<file path="config.mk">
export PLATFORM = asap7
export DESIGN_NAME = disp_chan_sched
export DESIGN_NICKNAME = d
export VERILOG_FILES = /design/src/rtl/disp_sched_pkg.sv /design/src/rtl/dwell_timer.sv /design/src/rtl/disp_chan_sched.sv
export SDC_FILE = /design/constraint.sdc
export NUM_CORES = 1
export LEC_CHECK = 0
export BUFFER_PORTS_ARGS = -buffer_cell BUFx3_ASAP7_75t_R
export CELL_PAD_IN_SITES_DETAIL_PLACEMENT = 0
export CELL_PAD_IN_SITES_GLOBAL_PLACEMENT = 1
export CORE_MARGIN = 1.5
export CORE_UTILIZATION = 49
export CORNER = BC
export CTS_CLUSTER_SIZE = 14
export DETAILED_ROUTE_END_ITERATION = 7
export PLACE_DENSITY = 0.92
export SLEW_MARGIN = 20
export SYNTH_ARGS = -nofsm -noshare
export SYNTH_HDL_FRONTEND = slang
export SYNTH_SLANG_ARGS = --single-unit
</file>
<file path="constraint.sdc">
# times in ps, capacitances in fF
create_clock -name clk -period 300 [get_ports clk]
set_input_delay 45 -clock clk [delete_from_list [all_inputs] [get_ports clk]]
set_output_delay 45 -clock clk [all_outputs]
set_load 0.5 [all_outputs]
</file>
<file path="src/rtl/disp_sched_pkg.sv">
// disp_sched_pkg: shared constants and encodings for the display channel scheduler
package disp_sched_pkg;
  localparam int DISP_NCH = 8;
  localparam int DISP_CW = $clog2(DISP_NCH);
  typedef enum logic [1:0] {IDLE, SEEK, SHOW} state_t;
  typedef enum logic {FWD = 1'b0, BWD = 1'b1} dir_t;
endpackage

</file>
<file path="src/rtl/dwell_timer.sv">
// dwell_timer: counts shown cycles in auto mode and flags the last one of each dwell
//   clk, RSTN : clock, async active-low reset
//   run       : count this cycle
//   clr       : return to 0 (wins over run)
//   expire    : cnt == DWELL-1
module dwell_timer #(
  parameter int DWELL = 100000000,
  parameter int DW = 27
) (
  input  logic clk,
  input  logic RSTN,
  input  logic run,
  input  logic clr,
  output logic expire
);
  logic [DW-1:0] cnt;
  assign expire = cnt == DW'(DWELL - 1);
  always_ff @(posedge clk or negedge RSTN)
    if (!RSTN) cnt <= '0;
    else if (clr || (run && expire)) cnt <= '0;
    else if (run) cnt <= cnt + 1'b1;
endmodule

</file>
<file path="src/rtl/disp_chan_sched.sv">
// disp_chan_sched: picks the display channel from force, button steps and auto dwell, skipping disabled channels
//   en_mask              : per-channel enable
//   auto_mode, hold      : timed round-robin and its freeze
//   btn_next, btn_prev   : single-cycle step requests (ignored outside SHOW)
//   force_valid/sel      : jump straight to an enabled channel
//   sel, sel_valid       : chosen channel, valid while showing
//   switch_pulse, busy   : first SHOW cycle strobe, scan in progress
module disp_chan_sched
  import disp_sched_pkg::*;
#(
  parameter int NCH = DISP_NCH,
  parameter int CW = DISP_CW,
  parameter int DWELL = 100000000,
  parameter int DW = 27
) (
  input  logic           clk,
  input  logic           RSTN,
  input  logic [NCH-1:0] en_mask,
  input  logic           auto_mode,
  input  logic           hold,
  input  logic           btn_next,
  input  logic           btn_prev,
  input  logic           force_valid,
  input  logic [CW-1:0]  force_sel,
  output logic [CW-1:0]  sel,
  output logic           sel_valid,
  output logic           switch_pulse,
  output logic           busy
);
  state_t state, state_nx;
  dir_t dir, dir_nx;
  logic [CW-1:0] cand, cand_nx, sel_nx, steps, steps_nx;
  logic pulse_nx, expire, run, clr;
  assign run = (state == SHOW) && auto_mode && !hold;
  // a fresh SHOW entry restarts the dwell even when re-entering SHOW via force
  assign clr = (state != SHOW) || !auto_mode || pulse_nx;
  dwell_timer #(.DWELL(DWELL), .DW(DW)) u_dwell (
    .clk(clk), .RSTN(RSTN), .run(run), .clr(clr), .expire(expire)
  );
  always_ff @(posedge clk or negedge RSTN)
    if (!RSTN) begin
      state <= IDLE;
      dir <= FWD;
      cand <= '0;
      steps <= '0;
      sel <= '0;
      switch_pulse <= 1'b0;
    end else begin
      state <= state_nx;
      dir <= dir_nx;
      cand <= cand_nx;
      steps <= steps_nx;
      sel <= sel_nx;
      switch_pulse <= pulse_nx;
    end
  always_comb begin
    state_nx = state;
    dir_nx = dir;
    cand_nx = cand;
    steps_nx = steps;
    sel_nx = sel;
    pulse_nx = 1'b0;
    if (en_mask == '0) state_nx = IDLE;
    else if (force_valid && en_mask[force_sel]) begin
      state_nx = SHOW;
      sel_nx = force_sel;
      pulse_nx = 1'b1;
    end else
      case (state)
        IDLE: begin
          state_nx = SEEK;
          dir_nx = FWD;
          cand_nx = sel;
          steps_nx = '0;
        end
        SEEK:
          if (en_mask[cand]) begin
            state_nx = SHOW;
            sel_nx = cand;
            pulse_nx = 1'b1;
          end else if (steps == CW'(NCH - 1)) state_nx = IDLE;
          else begin
            cand_nx = (dir == BWD) ? cand - 1'b1 : cand + 1'b1;
            steps_nx = steps + 1'b1;
          end
        SHOW:
          // losing the current channel outranks buttons, which outrank the dwell
          if (!en_mask[sel] || (btn_next ^ btn_prev) || (auto_mode && !hold && expire)) begin
            state_nx = SEEK;
            dir_nx = (en_mask[sel] && btn_prev && !btn_next) ? BWD : FWD;
            cand_nx = (dir_nx == BWD) ? sel - 1'b1 : sel + 1'b1;
            steps_nx = '0;
          end
        default: state_nx = IDLE;
      endcase
  end
  always_comb begin
    sel_valid = state == SHOW;
    busy = state == SEEK;
  end
endmodule

</file>
==> results_dict.tcl <==
set metrics [dict create \
    setup-tns-final_ps 0 \
    finalCritPeriodShare_pct 95.6 \
    synth_top_area_cell "DFFASRHQNx1" \
    required_ps 329 \
    async_reset_ff_share_pct 100 \
    cts_sinks 40 \
    coreArea_um2 75.6 \
    nFillCells 423 \
    first_global_vias 2526 \
    reg2regPathDepth 7 \
    r2r_end "u_dwell.cnt[18]" \
    area_delta_synth_final_pct 16.2 \
    post_dp_cell_area_um2 43.2 \
    drive_gt1_share_pct 33.5 \
    slew_violations 0 \
    htree_levels 2 \
    path_clk_slew_ps 31 \
    synth_top_area_share_pct 40.2 \
    worstPathArrival_ps 316 \
    power_leakage_nw 21.5 \
    grt_pass1_wl_um 1150 \
    grt_max_degree 41 \
    io_pins 24 \
    maxCapViolCount 0 \
    start_util_pct 49.9 \
    hold_ws_ps 11.1 \
    netlist_area_um2 37.7 \
    remaining_drc_errors 0 \
    clock_latency_ps 42 \
    synthCells 270 \
    fin_worst_skew_ps 5.16 \
    fin_nets 355 \
    min_period_ps 287 \
    postCtsSetupRepairBufs 0 \
    place_hpwl_um 519 \
    yosysSeqAreaShare_pct 40.2 \
    first_pass_iters 2 \
    ctsHoldBuffers 0 \
    start_kind "register" \
    postRouteAntennaNets 0 \
    final_cell_mix "40 x DFFASRHQNx1, 40 x TIEHIx1, 26 x AND2x2, 26 x NAND2x1, 26 x BUFx3" \
    grt_overflow 0 \
    critPathCaptureType "register" \
    port_buffers 23 \
    viasPerCell 6.71 \
    die_w_um 11.8 \
    fmaxAchievable_ghz 3.49 \
    r2r_slack_ps 13 \
    diodes 0 \
    die_y_um 11.8 \
    grt.total_usage_pct 6.23 \
    tightest_slew_ps 89.7 \
    run_status "complete, no violations" \
    max_slew_margin_pct 72.0 \
    cts_resized 0 \
    drt_iter0_markers 103 \
    netlist-cell-type-count 32 \
    hp-class "primary input to async pin" \
    final.setup.worst_slack_ps 13.2 \
    numCtsBuffers 5 \
    clockRootBuffer "BUFx2" \
    crit_fanout 5 \
    core.rowCount 32 \
    yosys_register_bits 40 \
    cts_tree "done" \
    setup_viol 0 \
    gp_congestion 0.542 \
    vias 2689 \
    yosys_warnings 1 \
    die_area_um2 139 \
    irDropWorstVdd_mv 4.39 \
    wl_um 673 \
    stdcell_area_um2 43.8 \
    rr_startpoint "u_dwell.cnt[3]" \
    rsz0062_at_grt "no" \
    ys.flop_type "DFFASRHQNx1" \
    power_per_cell_area_nw_per_um2 17400 \
    final-hold-violation-count 0 \
    cts_buffer_depth 2 \
    wl_per_cell_um 1.68 \
    syn_avg_cell_area_um2 0.140 \
    pre_cts_ws_ps 21.1 \
    synth.area.top_cells "DFFASRHQNx1 40%, AND2x2 6.0%, NAND2x1 6.0%, OR3x1 5.8%, XOR2x2 5.5%" \
    critPathKind "register to register" \
]
worst max-delay path by stage:
| stage | startpoint | endpoint | slack [ps] | cells past startpoint |
|---|---|---|---|---|
| final | u_dwell.cnt[3] | u_dwell.cnt[18] | 13 | 7 |
| after global routing | u_dwell.cnt[2] | u_dwell.cnt[18] | 6 | 7 |
| after CTS | u_dwell.cnt[2] | u_dwell.cnt[18] | 15 | 7 |
| after detailed placement | u_dwell.cnt[3] | u_dwell.cnt[18] | 21 | 7 |
| after global placement | u_dwell.cnt[3] | u_dwell.cnt[18] | 24 | 7 |
| after floorplan | u_dwell.cnt[3] | u_dwell.cnt[18] | 31 | 7 |
cell type report:
cell class | instances | area [µm²] | area share, %
flip-flops and latches | 40 | 15.2 | 34.6
clock buffers | 5 | 0.365 | 0.832
clock inverters | 3 | 0.262 | 0.599
multi-input cells | 200 | 21.0 | 48.0
inverters | 22 | 0.962 | 2.20
tie cells | 40 | 1.75 | 3.99
repair buffers | 27 | 2.42 | 5.53
well taps | 64 | 1.87 | 4.26
flip-flops by register name, summed over array words and instances, names as in the netlist:
| name | cells |
|---|---|
| steps | 3 |
| sel | 3 |
| dir | 1 |
| cand | 3 |
| u_dwell.cnt | 27 |
| switch_pulse | 1 |
| state | 2 |
Yosys cell counts (3+ instances only):
library cell	n
AO21x1	20
XOR2x2	13
OAI21x1	6
BUFx2	7
AND2x2	26
OR5x1	5
NAND2x1	26
AND4x1	3
OR4x1	13
OR2x2	11
INVx1	22
AND3x1	15
OA21x2	4
OR3x1	25
DFFASRHQNx1	40
XNOR2x2	7
OA211x2	10
critical path, cell delays in order, from the launching register on:
cell	delay, ps
DFFASRHQNx1	54
OR4x1	32
OR4x1	34
OR5x1	46
OR4x1	40
OR3x1	27
XOR2x2	26
AND2x4	13
stage by stage:
stage,cells,power [mW],util [%]
CTS,401,0.767,57.9
floorplan,309,0.591,-
global placement,393,0.661,57.1
global route,401,0.794,57.9
finish,401,0.764,57.9
detailed placement,393,0.663,57.1
where the power goes:
group / leakage, nW / internal (mW) / switching [mW]
sequential: 4.15 / 0.178 / 0.0539
clock: 0.413 / 0.0300 / 0.0749
combinational: 16.9 / 0.235 / 0.192
cell families after synthesis:
logic type | count (synthesis) | synth area share (%)
AO/OA/AOI/OAI | 50 | 15.4
XOR/XNOR | 20 | 8.51
adder cells (fa/ha/maj) | 1 | 0.542
buffers and inverters | 29 | 3.91
flip-flops | 40 | 40.2
other | 1 | 0.116
AND/OR/NAND/NOR | 129 | 31.3
per-layer routing:
metal	wire [µm]	global-route usage (%)	up-vias
M7	0	0	-
M6	0	0	0
M5	28	2.28	0
M4	45	1.51	25
M3	336	12.4	132
M2	262	14.3	1500
M1	-	-	1032
Note: power is estimated with default switching activity, not from simulation.
